--- config.mk ---
export PLATFORM = asap7
export DESIGN_NAME = bira_ctrl_flat
export DESIGN_NICKNAME = d
export VERILOG_FILES = /design/src/rtl/bira_ctrl_if.sv /design/src/rtl/bira_ctrl.sv /design/src/flat_wrapper.sv
export SDC_FILE = /design/constraint.sdc
export NUM_CORES = 1
export LEC_CHECK = 0
export ABC_AREA = 1
export BUFFER_PORTS_ARGS = -buffer_cell BUFx2_ASAP7_75t_R
export CORE_ASPECT_RATIO = 0.6
export CORE_MARGIN = 1
export CORE_UTILIZATION = 40
export CORNER = WC
export DETAILED_ROUTE_END_ITERATION = 10
export GPL_ROUTABILITY_DRIVEN = 0
export PLACE_DENSITY = 0.72
export SYNTH_ARGS = -nofsm -noshare
export SYNTH_HDL_FRONTEND = slang
export SYNTH_SLANG_ARGS = --single-unit
--- constraint.sdc ---
# times in ps, capacitances in fF
create_clock -name clk -period 550 [get_ports clk]
set_input_delay 55 -clock clk [delete_from_list [all_inputs] [get_ports clk]]
set_output_delay 55 -clock clk [all_outputs]
set_load 0.5 [all_outputs]
--- src/rtl/bira_ctrl_if.sv ---
// bira_ctrl_if: BIST, analyzer and solution-stream signals of the BIRA controller.
interface bira_ctrl_if #(
    parameter int NUM_CAND  = 64,
    parameter int NUM_SPARE = 8
);
    logic [1:0]                   spare_struct;
    logic                         test_end;
    logic                         fault_detect;
    logic                         pivot_new;
    logic                         eval_pass;
    logic [NUM_SPARE-1:0]         spare_used;
    logic [15:0]                  sol_in;
    logic                         sol_ready;
    logic [$clog2(NUM_CAND)-1:0]  cand_idx;
    logic [$clog2(NUM_SPARE)-1:0] sol_sel;
    logic [15:0]                  solution;
    logic                         sol_valid;
    logic                         early_term;
    logic                         repair;
    logic                         done;
    logic                         busy;

    modport master (
        input  spare_struct, test_end, fault_detect, pivot_new, eval_pass,
               spare_used, sol_in, sol_ready,
        output cand_idx, sol_sel, solution, sol_valid, early_term, repair, done, busy
    );

    modport slave (
        output spare_struct, test_end, fault_detect, pivot_new, eval_pass,
               spare_used, sol_in, sol_ready,
        input  cand_idx, sol_sel, solution, sol_valid, early_term, repair, done, busy
    );
endinterface

--- src/rtl/bira_ctrl.sv ---
// bira_ctrl: collects BIST pivots, sweeps spare-allocation candidates and streams the winning solution.
module bira_ctrl #(
    parameter int NUM_CAND  = 64,
    parameter int NUM_SPARE = 8,
    parameter int ANA_LAT   = 2
) (
    input logic        clk,
    input logic        rst,
    bira_ctrl_if.master bus
);
    localparam int CW = $clog2(NUM_CAND);
    localparam int SW = $clog2(NUM_SPARE);
    localparam int WW = $clog2(ANA_LAT + 2);

    typedef enum logic [2:0] {COLLECT, SETTLE, EVAL, EMIT, DONE} state_t;

    state_t        state;
    logic [3:0]    pivot_cnt;
    logic [3:0]    pivot_nxt;
    logic [3:0]    spare_total;
    logic          fault_seen;
    logic [WW-1:0] wait_cnt;
    logic [CW-1:0] cand_idx;
    logic [SW-1:0] sol_sel;
    logic          early_term;
    logic          repair;
    logic          slot_done;

    assign spare_total = bus.spare_struct == 2'd0 ? 4'd4 :
                         bus.spare_struct == 2'd1 ? 4'd6 :
                         bus.spare_struct == 2'd2 ? 4'd7 : 4'd8;
    assign pivot_nxt   = bus.pivot_new && pivot_cnt != 4'd15 ? pivot_cnt + 4'd1 : pivot_cnt;
    // an unused slot is skipped; a used one waits for the consumer
    assign slot_done   = !bus.spare_used[sol_sel] || bus.sol_ready;

    always_ff @(posedge clk or negedge rst) begin
        if (!rst) begin
            state      <= COLLECT;
            pivot_cnt  <= '0;
            fault_seen <= 1'b0;
            wait_cnt   <= '0;
            cand_idx   <= '0;
            sol_sel    <= '0;
            early_term <= 1'b0;
            repair     <= 1'b0;
        end else begin
            case (state)
                COLLECT: begin
                    pivot_cnt  <= pivot_nxt;
                    fault_seen <= fault_seen | bus.fault_detect;
                    if (pivot_nxt > spare_total) begin
                        early_term <= 1'b1;
                        repair     <= 1'b0;
                        state      <= DONE;
                    end else if (bus.test_end) begin
                        if (!fault_seen && !bus.fault_detect) begin
                            repair <= 1'b1;
                            state  <= DONE;
                        end else begin
                            cand_idx <= '0;
                            wait_cnt <= '0;
                            state    <= ANA_LAT == 0 ? EVAL : SETTLE;
                        end
                    end
                end
                SETTLE: begin
                    if (int'(wait_cnt) == ANA_LAT - 1) begin
                        wait_cnt <= '0;
                        state    <= EVAL;
                    end else begin
                        wait_cnt <= wait_cnt + 1'b1;
                    end
                end
                EVAL: begin
                    if (bus.eval_pass) begin
                        sol_sel <= '0;
                        state   <= EMIT;
                    end else if (cand_idx == CW'(NUM_CAND - 1)) begin
                        repair <= 1'b0;
                        state  <= DONE;
                    end else begin
                        cand_idx <= cand_idx + 1'b1;
                        state    <= ANA_LAT == 0 ? EVAL : SETTLE;
                    end
                end
                EMIT: begin
                    if (slot_done) begin
                        if (sol_sel == SW'(NUM_SPARE - 1)) begin
                            repair <= 1'b1;
                            state  <= DONE;
                        end else begin
                            sol_sel <= sol_sel + 1'b1;
                        end
                    end
                end
                default: ;
            endcase
        end
    end

    assign bus.cand_idx   = cand_idx;
    assign bus.sol_sel    = sol_sel;
    assign bus.solution   = bus.sol_in;
    assign bus.sol_valid  = state == EMIT && bus.spare_used[sol_sel];
    assign bus.early_term = early_term;
    assign bus.repair     = repair;
    assign bus.done       = state == DONE;
    assign bus.busy       = state == SETTLE || state == EVAL || state == EMIT;
endmodule

--- src/flat_wrapper.sv ---
// flat-port wrapper written by rule: the top's interface ports become plain ports
module bira_ctrl_flat 
#(
    parameter int NUM_CAND  = 64,
    parameter int NUM_SPARE = 8,
    parameter int ANA_LAT   = 2
)
  (clk, rst, bus_spare_struct, bus_test_end, bus_fault_detect, bus_pivot_new, bus_eval_pass, bus_spare_used, bus_sol_in, bus_sol_ready, bus_cand_idx, bus_sol_sel, bus_solution, bus_sol_valid, bus_early_term, bus_repair, bus_done, bus_busy);
  bira_ctrl_if #(.NUM_CAND(NUM_CAND), .NUM_SPARE(NUM_SPARE)) bus_i ();
  input logic clk;
  input logic rst;
  input wire logic [$bits(bus_i.spare_struct)-1:0] bus_spare_struct;
  input wire logic [$bits(bus_i.test_end)-1:0] bus_test_end;
  input wire logic [$bits(bus_i.fault_detect)-1:0] bus_fault_detect;
  input wire logic [$bits(bus_i.pivot_new)-1:0] bus_pivot_new;
  input wire logic [$bits(bus_i.eval_pass)-1:0] bus_eval_pass;
  input wire logic [$bits(bus_i.spare_used)-1:0] bus_spare_used;
  input wire logic [$bits(bus_i.sol_in)-1:0] bus_sol_in;
  input wire logic [$bits(bus_i.sol_ready)-1:0] bus_sol_ready;
  output wire logic [$bits(bus_i.cand_idx)-1:0] bus_cand_idx;
  output wire logic [$bits(bus_i.sol_sel)-1:0] bus_sol_sel;
  output wire logic [$bits(bus_i.solution)-1:0] bus_solution;
  output wire logic [$bits(bus_i.sol_valid)-1:0] bus_sol_valid;
  output wire logic [$bits(bus_i.early_term)-1:0] bus_early_term;
  output wire logic [$bits(bus_i.repair)-1:0] bus_repair;
  output wire logic [$bits(bus_i.done)-1:0] bus_done;
  output wire logic [$bits(bus_i.busy)-1:0] bus_busy;
  assign bus_i.spare_struct = bus_spare_struct;
  assign bus_i.test_end = bus_test_end;
  assign bus_i.fault_detect = bus_fault_detect;
  assign bus_i.pivot_new = bus_pivot_new;
  assign bus_i.eval_pass = bus_eval_pass;
  assign bus_i.spare_used = bus_spare_used;
  assign bus_i.sol_in = bus_sol_in;
  assign bus_i.sol_ready = bus_sol_ready;
  assign bus_cand_idx = bus_i.cand_idx;
  assign bus_sol_sel = bus_i.sol_sel;
  assign bus_solution = bus_i.solution;
  assign bus_sol_valid = bus_i.sol_valid;
  assign bus_early_term = bus_i.early_term;
  assign bus_repair = bus_i.repair;
  assign bus_done = bus_i.done;
  assign bus_busy = bus_i.busy;
  bira_ctrl #(.NUM_CAND(NUM_CAND), .NUM_SPARE(NUM_SPARE), .ANA_LAT(ANA_LAT)) u_core (.clk(clk), .rst(rst), .bus(bus_i));
endmodule
==> run summary, run 1 <==
The biggest area contributor in the post-synthesis netlist is DFFASRHQNx1. The remaining global-route overflow came out at 0. Setup repair after global routing left no endpoint under its margin. The clock latency on the worst-skew pair came out at 71 ps. The quantity of hold-fixing buffers added after cts came out at 1. For the finished layout, the period the worst path requires is 517 ps.

The cell row count is 22. At the end of the flow, the number of nets in the layout was 277. The final hold violation count was 0.

The via density per instance is 6.05. The worst register-to-register path has a setup slack of 33 ps. The pin count of the biggest net entering global routing is 22.

The count of TritonRoute iterations in the first routing pass is 2. The area growth from synthesis to layout came out at 12.9%. Walking the worst path, the cells encountered are NOR2x1, NAND2x2, NAND3x1, NAND2x1, NOR2x1, NOR2x1, NAND2x1, AO21x1, OAI21x1. The longest clock path from root to sink contains 2 buffers. Setup violations remaining at the end of the flow were counted as 0. The floorplan step defined a die boundary enclosing 98.9 µm². The count of input and output buffers came out at 30. After floorplanning, the core was sized to cover 60.3 µm². The number of antenna diodes is 0. The final antenna-violating net count came out at 0.

The root buffer cell is BUFx2. The average instance area after synthesis is 0.120 µm². From bottom edge to top edge, the die measures 8.11 µm. The end of the critical path is u_core.bus.cand_idx[3]. The count of placed standard cells including taps is 282. The post-synthesis instance area came out at 24.9 µm². The first-iteration detailed-routing DRC count is 68. The fmax is 1.94 GHz. The number of levels the H-tree was split into is 1. For the pin with the worst max-slew slack, the measured transition is 146 ps. The power per standard cell area came out at 7500 nW/µm².

The distinct cell type count of the synthesized netlist is 23. The fraction of the yosys area taken by sequential cells is 0.319. The overall die width is 12.2 µm. In this run the worst path has a maximum fanout of 6.

The detailed-route DRC error count is 0. The max capacitance violation total came out at 0. The TritonCTS clock tree is done.

TritonCTS created 3 clock buffers. The HPWL after detailed placement is 352 µm. For this design the top-level I/O count stands at 63. Among all flip-flop cells after synthesis, the most frequent one is DFFASRHQNx1. The number of post-CTS setup repair buffers is 0. The cell type with the highest occurrence count on the critical path is NOR2x1. The maximum VDD drop is 2.94 mV. The critical path arrival came out at 558 ps. The kind of end point of the critical path is a register. The required arrival time at the worst endpoint is 591 ps.

Summed over all layers, the routed wires come to 425 µm. The worst register-to-register path begins at u_core.pivot_cnt[0]. The count of cells in the finished layout, fillers not included, comes to 287. The final clock period utilization by the worst path came out at 0.940.

After synthesis, the cell types taking the most area are DFFASRHQNx1, OAI21x1, NOR2x1. The fill cell total of the finished layout came out at 329. For this run, asynchronously set or reset flops after synthesis account for 1.00. The final count of pins violating max slew is 0. The final setup skew is 7.97 ps. The worst hold slack after final layout came out at 9.87 ps.

The average wire per cell in the routed design came out at 1.48 µm. The endpoint identified for the worst register-to-register timing path is u_core.bus.cand_idx[3]. The post-CTS clock slew at the launch and capture registers of the worst setup and hold paths came out at 54 ps.

The wire length of the first global-routing pass is 721 µm. The sum of negative setup slack is 0 ps. The total design power is 0.211 mW. The via count of the routed design is 1737. After clock tree synthesis, the repair step resized 0 gates. In this run the worst setup path begins at u_core.pivot_cnt[0].

The share of post-route cells with drive strength above 1 came out at 0.243. Counting flops and latches in the post-synthesis netlist gives 21. The flow ran to the end, and the final reports show no timing, DRC or antenna violations.

The share of synthesized area in the top cell type comes to 0.319. The number of cells traversed by the worst register-to-register path came out at 9. The hold path depth came out at 2. The number of global-route vias before repair was 1617.

The worst relative slew slack came out at 0.544. The overall global routing resource usage came out at 0.0557. The worst stage delay on the critical path came out at 136 ps. The initial standard-cell utilization of the core came out at 0.413. In this run the worst hold path is classified as input pin to register. The critical path is of the register to register type. The count of yosys warnings during synthesis came out at 1.

The cell with the largest stage delay on the worst path is DFFASRHQNx1. The synthesized netlist cell count came out at 207. The total number of clock tree sinks is 21. The worst setup path is launched from a register. The static leakage is 281 nW.
## cell usage after synthesis (3+ instances only)
library cell and count:
OAI21x1 27, NOR2x1 28, AO21x1 19, INVx2 3
INVx1 24, AND2x2 7, OR3x1 4, AOI21x1 11
DFFASRHQNx1 21, OA21x2 5, BUFx2 17, NAND3x1 3
NAND2x1 21
## area by class of cell
cell class / instances / area (µm²) / share of cell area
clock buffers: 4 / 0.423 / 0.0150
inverters: 29 / 1.40 / 0.0497
multi-input cells: 135 / 13.7 / 0.489
flip-flops and latches: 21 / 7.96 / 0.283
well taps: 44 / 1.28 / 0.0456
tie cells: 21 / 0.919 / 0.0326
repair buffers: 33 / 2.41 / 0.0855
## per-layer routing
layer | wire (µm) | GRT usage | up-vias
M1 | - | - | 695
M2 | 191 | 0.143 | 898
M4 | 40 | 0.0213 | 47
M6 | 0 | 0.00128 | 0
M3 | 174 | 0.0951 | 93
M5 | 18 | 0.0136 | 4
M7 | 0 | 0 | -
## worst min path at each step
stage | start | endpoint | slack [ps]
2_1_floorplan | rst | u_core.bus.cand_idx[0] | 27
3_3_place_gp | u_core.bus.early_term | u_core.bus.early_term | 82
3_5_place_dp | u_core.bus.early_term | u_core.bus.early_term | 82
4_1_cts | bus_fault_detect | u_core.fault_seen | 8
5_1_grt | bus_fault_detect | u_core.fault_seen | 5
6_report | bus_fault_detect | u_core.fault_seen | 10
## kinds of logic (layout without fill, tap and decap cells)
group                  after synthesis  count (layout)  synth area share
AND/OR/NAND/NOR                     71              71             0.273
flip-flops                          21              21             0.319
other                                1              21           0.00176
XOR/XNOR                             1               1           0.00644
buffers and inverters               50              66             0.127
AO/OA/AOI/OAI                       63              63             0.272
## metrics by stage
step | setup slack [ps] | cell area [µm²] | util
CTS | 34.1 | 28.1 | 0.467
finish | 33.3 | 28.1 | 0.467
global placement | 47.9 | 27.6 | 0.458
global route | 12.1 | 28.1 | 0.467
detailed placement | 37.7 | 27.6 | 0.458
floorplan | 69.4 | 25.8 | -
## report_power, final
| part | switching, mW | internal, mW |
|---|---|---|
| Combinational | 0.0664 | 0.0505 |
| Clock | 0.0110 | 0.0104 |
| Sequential | 0.0195 | 0.0531 |
## worst max-delay path, delay by kind of cell (launching register included)
family             cells  cell delay (ps)
AOI/OAI and AO/OA      2              105
and+or+nand+nor        7              246
DFF                    1              136
## sequential cells by signal, summed over array words and instances, names as in the netlist
register and count:
u_core.bus.early_term 1, u_core.wait_cnt 2, u_core.bus.sol_sel 3, u_core.bus.repair 1, u_core.state 3, u_core.bus.cand_idx 6, u_core.fault_seen 1, u_core.pivot_cnt 4
## cells in the final DEF (no fill, tap or decap)
cell type,n
NOR2x1,28
BUFx2,36
XOR2x2,1
NOR2x2,2
NAND2x2,2
NOR3x1,2
AO21x1,19
BUFx10,1
OR3x1,4
NAND2x1,21
AOI21x1,11
OA21x2,5
AND3x1,2
INVx2,3
NAND3x1,3
TIEHIx1,21
INVx4,2
AOI211x1,1
AND2x2,7
INVx1,24
OAI21x1,27
DFFASRHQNx1,21
No activity file was read; power rests on OpenSTA's default activity.
==> inputs of run 2 (changes only) <==
- MAX_ROUTING_LAYER: unset -> M5
==> run 2 against run 1 <==
Clock power about the same. Fmax is 0.47% higher. Final area stayed put. Non-clock buffer count stayed put. Sequential power about the same. Final cell count is the same. Critical endpoint unchanged.
==> run summary, run 2 (synthesis gave the netlist of run 1 again) <==
The sum of net half-perimeters after detailed placement came out at 352 µm. The via density per instance came out at 6.16. The count of input and output buffers is 30. The die covers 98.9 µm². The area of the multi-input gates is 13.7 µm².

The total number of clock tree sinks is 21. Ranked by flip-flop count, first place goes to u_core.bus.cand_idx. The power per standard cell area came out at 7500 nW/µm². The floorplan core area came out at 60.3 µm². Adding up every negative setup slack in the final design gives 0 ps. Static timing analysis puts the maximum clock frequency at 1.94 GHz.

The final count of pins violating max slew is 0. Setup repair after global routing left no endpoint under its margin. The detailed-route DRC error count is 0. The post-CTS clock slew at the launch and capture registers of the worst setup and hold paths came out at 53 ps.

Of all nets on the critical path, the largest fanout is 6. Leaving out fill and tap cells, the most frequent cell in the layout is BUFx2. Setup violations remaining at the end of the flow were counted as 0. The run finished with clean final reports. On the critical path, the stage with the largest delay is an instance of DFFASRHQNx1. Summed over all cells, the static leakage comes to 281 nW.

The number of global-route vias before repair came to 1646. The worst setup timing slack at the placement stage came out at 38.9 ps. The average wire per cell in the routed design came out at 1.47 µm. Entering global routing, the biggest net connects 22 pins.

The area growth from synthesis to layout came out at 12.9%. The final clock period utilization by the worst path is 0.935. The final hold violation count came to 0. For this run, the detailed router's first-pass iteration total came to 3. The via count of the routed design is 1767. At the worst endpoint, the required time is 591 ps. The clock latency on the worst-skew pair came out at 71 ps. The kind of cell adding the most delay to the critical path is simple AND/OR/NAND/NOR gates.

For the finished layout, the period the worst path requires is 514 ps. The first-iteration detailed-routing DRC count came out at 37. After global routing the overflow that remains totals 0.

The overall die width is 12.2 µm. The number of clock buffers added by TritonCTS is 3. The initial standard-cell utilization of the core came out at 0.413.

TritonCTS built the clock tree. The number of placed I/O pins is 63. The vertical die dimension is 8.11 µm. The number of antenna diodes is 0. The critical path arrival came out at 555 ps. Walking the worst path, the cells encountered are NOR2x1, NAND2x2, NAND3x1, NAND2x1, NOR2x1, NOR2x1, NAND2x1, AO21x1, OAI21x1. On the final layout, the worst hold slack is 11.7 ps.

The top cell types in the final layout, fill and taps aside, are BUFx2, NOR2x1, OAI21x1, INVx1. The overall global routing resource usage came out at 0.0725. The path category of the worst min-delay check is input pin to register. The number of flip-flops under the largest register name came out at 6. The final setup skew is 8.43 ps. The cell sitting at the root of the clock tree is a BUFx2. The wire length of the first global-routing pass is 733 µm.

The number of levels the H-tree was split into is 1. The cell row count came out at 22. The register cell area after layout is 7.96 µm².

Among the stages of the critical path, the cell type that occurs most often is NOR2x1. The count of nets left with antenna violations once routing finished came out at 0. In the final layout, the registers with the most flip-flops are u_core.bus.cand_idx (6), u_core.pivot_cnt (4). The final-stage net count is 277. The number of post-CTS setup repair buffers is 0.

The number of buffers and inverters on the critical path came out at 0. The transition time at the pin with the least slew margin came out at 142 ps. STA classifies the critical path endpoint as a register. The layout has 321 filler cells. The total design power came out at 0.211 mW. Headroom to the max-slew limit came out at 0.556.

The utilization after layout came out at 0.467. STA classifies the critical path startpoint as a register. The largest buffer count on any clock path came out at 2. The start-to-end type of the worst setup path is register to register. The maximum VDD drop is 3.30 mV. The wire length after detailed routing came out at 423 µm.

The setup slack after layout came out at 35.7 ps. Of the cells placed in the final design, the portion with a size suffix greater than 1 is 0.243. The max capacitance violation total is 0. On the worst path, the slowest cell contributes a delay of 135 ps. The post-cts gate resize count came out at 0.
## run 2: cell counts in the layout (fill, tap and decap cells not counted)
Identical to the previous run, type by type.
## run 2: per-stage QoR
step / area [µm²] / instances
5_1_grt: 28.1 / 287
3_3_place_gp: 27.6 / 282
3_5_place_dp: 27.6 / 282
6_report: 28.1 / 287
2_1_floorplan: 25.8 / 227
4_1_cts: 28.1 / 287
## run 2: final timing paths
kind / start / to / slack [ps] / depth (start not counted)
max reg2reg: u_core.pivot_cnt[0] / u_core.bus.cand_idx[3] / 36 / 9
max: u_core.pivot_cnt[0] / u_core.bus.cand_idx[3] / 36 / 9
min in group asynchronous: rst / u_core.bus.sol_sel[0] / 16 / 2
min reg2reg: u_core.bus.early_term / u_core.bus.early_term / 81 / 1
min: bus_fault_detect / u_core.fault_seen / 12 / 2
max in group asynchronous: rst / u_core.bus.early_term / 491 / 2
## run 2: per-layer routing
metal | vias to the layer above | track usage | routed length [µm]
M4 | 51 | 0.0213 | 40
M2 | 921 | 0.144 | 186
M3 | 100 | 0.0951 | 176
M6 | 0 | - | 0
M7 | - | - | 0
M1 | 695 | - | -
M5 | 0 | 0.0140 | 20
## run 2: layout make-up
cell class,count,area share
clock buffer,4,0.0150
timing repair buffer,33,0.0855
inverter,29,0.0497
sequential,21,0.283
tap,44,0.0456
tie,21,0.0326
multi-input combinational,135,0.489
## run 2: worst reg2reg max path: stages, from the launching register on
cell         delay, ps
DFFASRHQNx1        135
NOR2x1              51
NAND2x2             37
NAND3x1             25
NAND2x1             26
NOR2x1              26
NOR2x1              46
NAND2x1             35
AO21x1              73
OAI21x1             32
## run 2: where the power goes
part	switching (mW)	internal, mW	total, mW
clock	0.0108	0.0104	0.0212
combinational	0.0667	0.0505	0.117
sequential	0.0194	0.0531	0.0725
total	0.0969	0.114	0.211
## run 2: what timing repair did
action / in CTS / in global routing
setup endpoints to repair: 0 / 0
hold buffers: 1 / 0
hold endpoints to repair: 21 / 0
==> inputs of run 3 (changes only) <==
- PLACE_DENSITY: 0.72 -> 0.66
==> run 3 against run 2 <==
Clock power down 26%. Largest cell class unchanged. Flip-flop and latch count did not move. Die area is the same. Fmax shrank 0.15%. Wire length down 0.71%. Worst setup slack got worse by 0.77 ps. Total power fell by 2.9%. Via count is 3.1% lower. Non-clock buffer count down 1. Hold slack got worse by 0.33 ps.
==> run summary, run 3 (synthesis gave the netlist of run 1 again) <==
The flow ran to the end, and the final reports show no timing, DRC or antenna violations. For this design the ratio of total power to cell area is 7340 nW/µm². The largest single stage delay on the critical path is 135 ps.

The via density per instance came out at 5.99. The via count of the routed design is 1712. STA classifies the critical path endpoint as a register. Row generation in the floorplan step produced 22 rows. The first-iteration detailed-routing DRC count came out at 39.

The post-CTS clock slew at the launch and capture registers of the worst setup and hold paths came out at 53 ps. The clock passes through at most 2 buffers. The number of levels the H-tree was split into came out at 1. The final clock period utilization by the worst path came out at 0.937. The path class of the tightest hold or removal check is input pin to register. TritonCTS created 3 clock buffers. The area growth from synthesis to layout is 12.1%. The wire length after detailed routing is 420 µm. TritonCTS built the clock tree. The detailed-route DRC error count came out at 0.

Setup repair after global routing left no endpoint under its margin. The clock latency on the worst-skew pair came out at 69 ps. Timing would allow up to 1.94 GHz. The die covers 98.9 µm². On the critical path the largest part of the delay comes from simple AND/OR/NAND/NOR gates. The total number of clock tree sinks is 21.

Walking the worst path, the cells encountered are NOR2x1, NAND2x2, NAND3x1, NAND2x1, NOR2x1, NOR2x1, NAND2x1, AO21x1, OAI21x1. The start-to-end type of the worst setup path is register to register. The post-route standard cell area excluding fillers came out at 27.9 µm². The library cell used most frequently in the layout, excluding fill and tap cells, is BUFx2.

The first global-routing pass estimated 714 µm of wire. From left edge to right edge, the die measures 12.2 µm. The count of input and output buffers came out at 30. The critical path contains buffers and inverters numbering 0 combined.

The number of placed I/O pins came out at 63. The placed instances occupy a cell area of 27.6 µm². The transition time at the pin with the least slew margin is 149 ps.

The number of antenna diodes is 0. The floorplan core area came out at 60.3 µm². The count of endpoints failing setup in the final report came out at 0. The vertical die dimension is 8.11 µm.

The maximum fanout along the worst path came out at 6. The detail route stage leaves a number of antenna-violating nets equal to 0. The final critical path time including I/O delays and setup is 515 ps. The largest registers in the layout are u_core.bus.cand_idx (6), u_core.pivot_cnt (4). The max capacitance violation total is 0. The cell with the largest stage delay on the worst path is DFFASRHQNx1. The most numerous cell type found on the critical path is NOR2x1.

In this run the clock root is driven by a BUFx2. The final count of pins violating max slew is 0. The static leakage is 277 nW. The critical path arrival came out at 559 ps. For the worst setup path, the data required time is 594 ps. The pin count of the biggest net entering global routing came out at 22. The average wire per cell in the routed design came out at 1.47 µm. The sum of net half-perimeters after detailed placement came out at 353 µm.

The count of TritonRoute iterations in the first routing pass came out at 2. The number of global-route vias before repair is 1570. The maximum VDD drop is 3.10 mV. Headroom to the max-slew limit came out at 0.534. The number of flip-flops under the largest register name came out at 6. The final hold violation count is 0. The remaining global-route overflow is 0. For this run, the total global-route usage over all layers was measured as 0.0713. The top register by number of flip-flops is u_core.bus.cand_idx. The final-stage net count is 276. The sum of negative setup slack came out at 0 ps. The share of post-route cells with drive strength above 1 came out at 0.240. The nature of the critical path startpoint is a register. The initial utilization of the core area, before any placement, comes to 0.413.

Leaving out fill and tap cells, the most frequent cells in the layout are BUFx2, NOR2x1, OAI21x1, INVx1. The final setup skew is 7.68 ps.
## run 3: cell types whose count changed in the layout (fill, tap and decap cells not counted)
cell	before	now
BUFx10	1	0
## run 3: final timing paths
kind / start / end / slack [ps] / cells after the start
worst max-delay path: u_core.pivot_cnt[0] / u_core.bus.cand_idx[5] / 35 / 9
worst min-delay path: bus_fault_detect / u_core.fault_seen / 11 / 2
worst max register to register: u_core.pivot_cnt[0] / u_core.bus.cand_idx[5] / 35 / 9
worst min register to register: u_core.bus.early_term / u_core.bus.early_term / 81 / 1
max in group asynchronous: rst / u_core.pivot_cnt[2] / 493 / 2
min in group asynchronous: rst / u_core.bus.sol_sel[0] / 19 / 2
## run 3: cell type report
| type | count | area, µm² |
|---|---|---|
| clock buffers | 4 | 0.292 |
| fillers | 348 | 32.4 |
| inverters | 29 | 1.40 |
| multi-input cells | 135 | 13.7 |
| flip-flops and latches | 21 | 7.96 |
| well taps | 44 | 1.28 |
| tie cells | 21 | 0.919 |
| repair buffers | 32 | 2.33 |
## run 3: where the power goes
| part | switching (mW) | internal, mW |
|---|---|---|
| combinational | 0.0653 | 0.0499 |
| clock | 0.00993 | 0.00577 |
| sequential | 0.0207 | 0.0531 |
| total | 0.0959 | 0.109 |
## run 3: per-layer routing
metal,vias up,global-route usage,wire length (µm)
M7,-,-,0
M6,0,-,0
M5,0,0.0153,20
M4,51,0.0262,39
M3,85,0.0872,168
M2,883,0.143,192
M1,693,-,-
## run 3: timing repair
| item | CTS | global route |
|---|---|---|
| hold buffers | 1 | 0 |
| gates resized for setup | 0 | 0 |
| endpoints found under the hold margin | 21 | 0 |
| setup buffers | 0 | 0 |
## run 3: per-stage QoR
stage | setup slack [ps] | power [mW] | instances | utilization | hold slack (ps)
finish | 34.9 | 0.205 | 286 | 0.463 | 11.3
global route | 12.0 | 0.215 | 286 | 0.463 | 6.93
CTS | 32.7 | 0.207 | 286 | 0.463 | 8.05
detailed placement | 35.4 | 0.191 | 281 | 0.457 | 83.0
global placement | 45.6 | 0.191 | 281 | 0.457 | 83.0
floorplan | 69.4 | 0.175 | 227 | - | 26.8
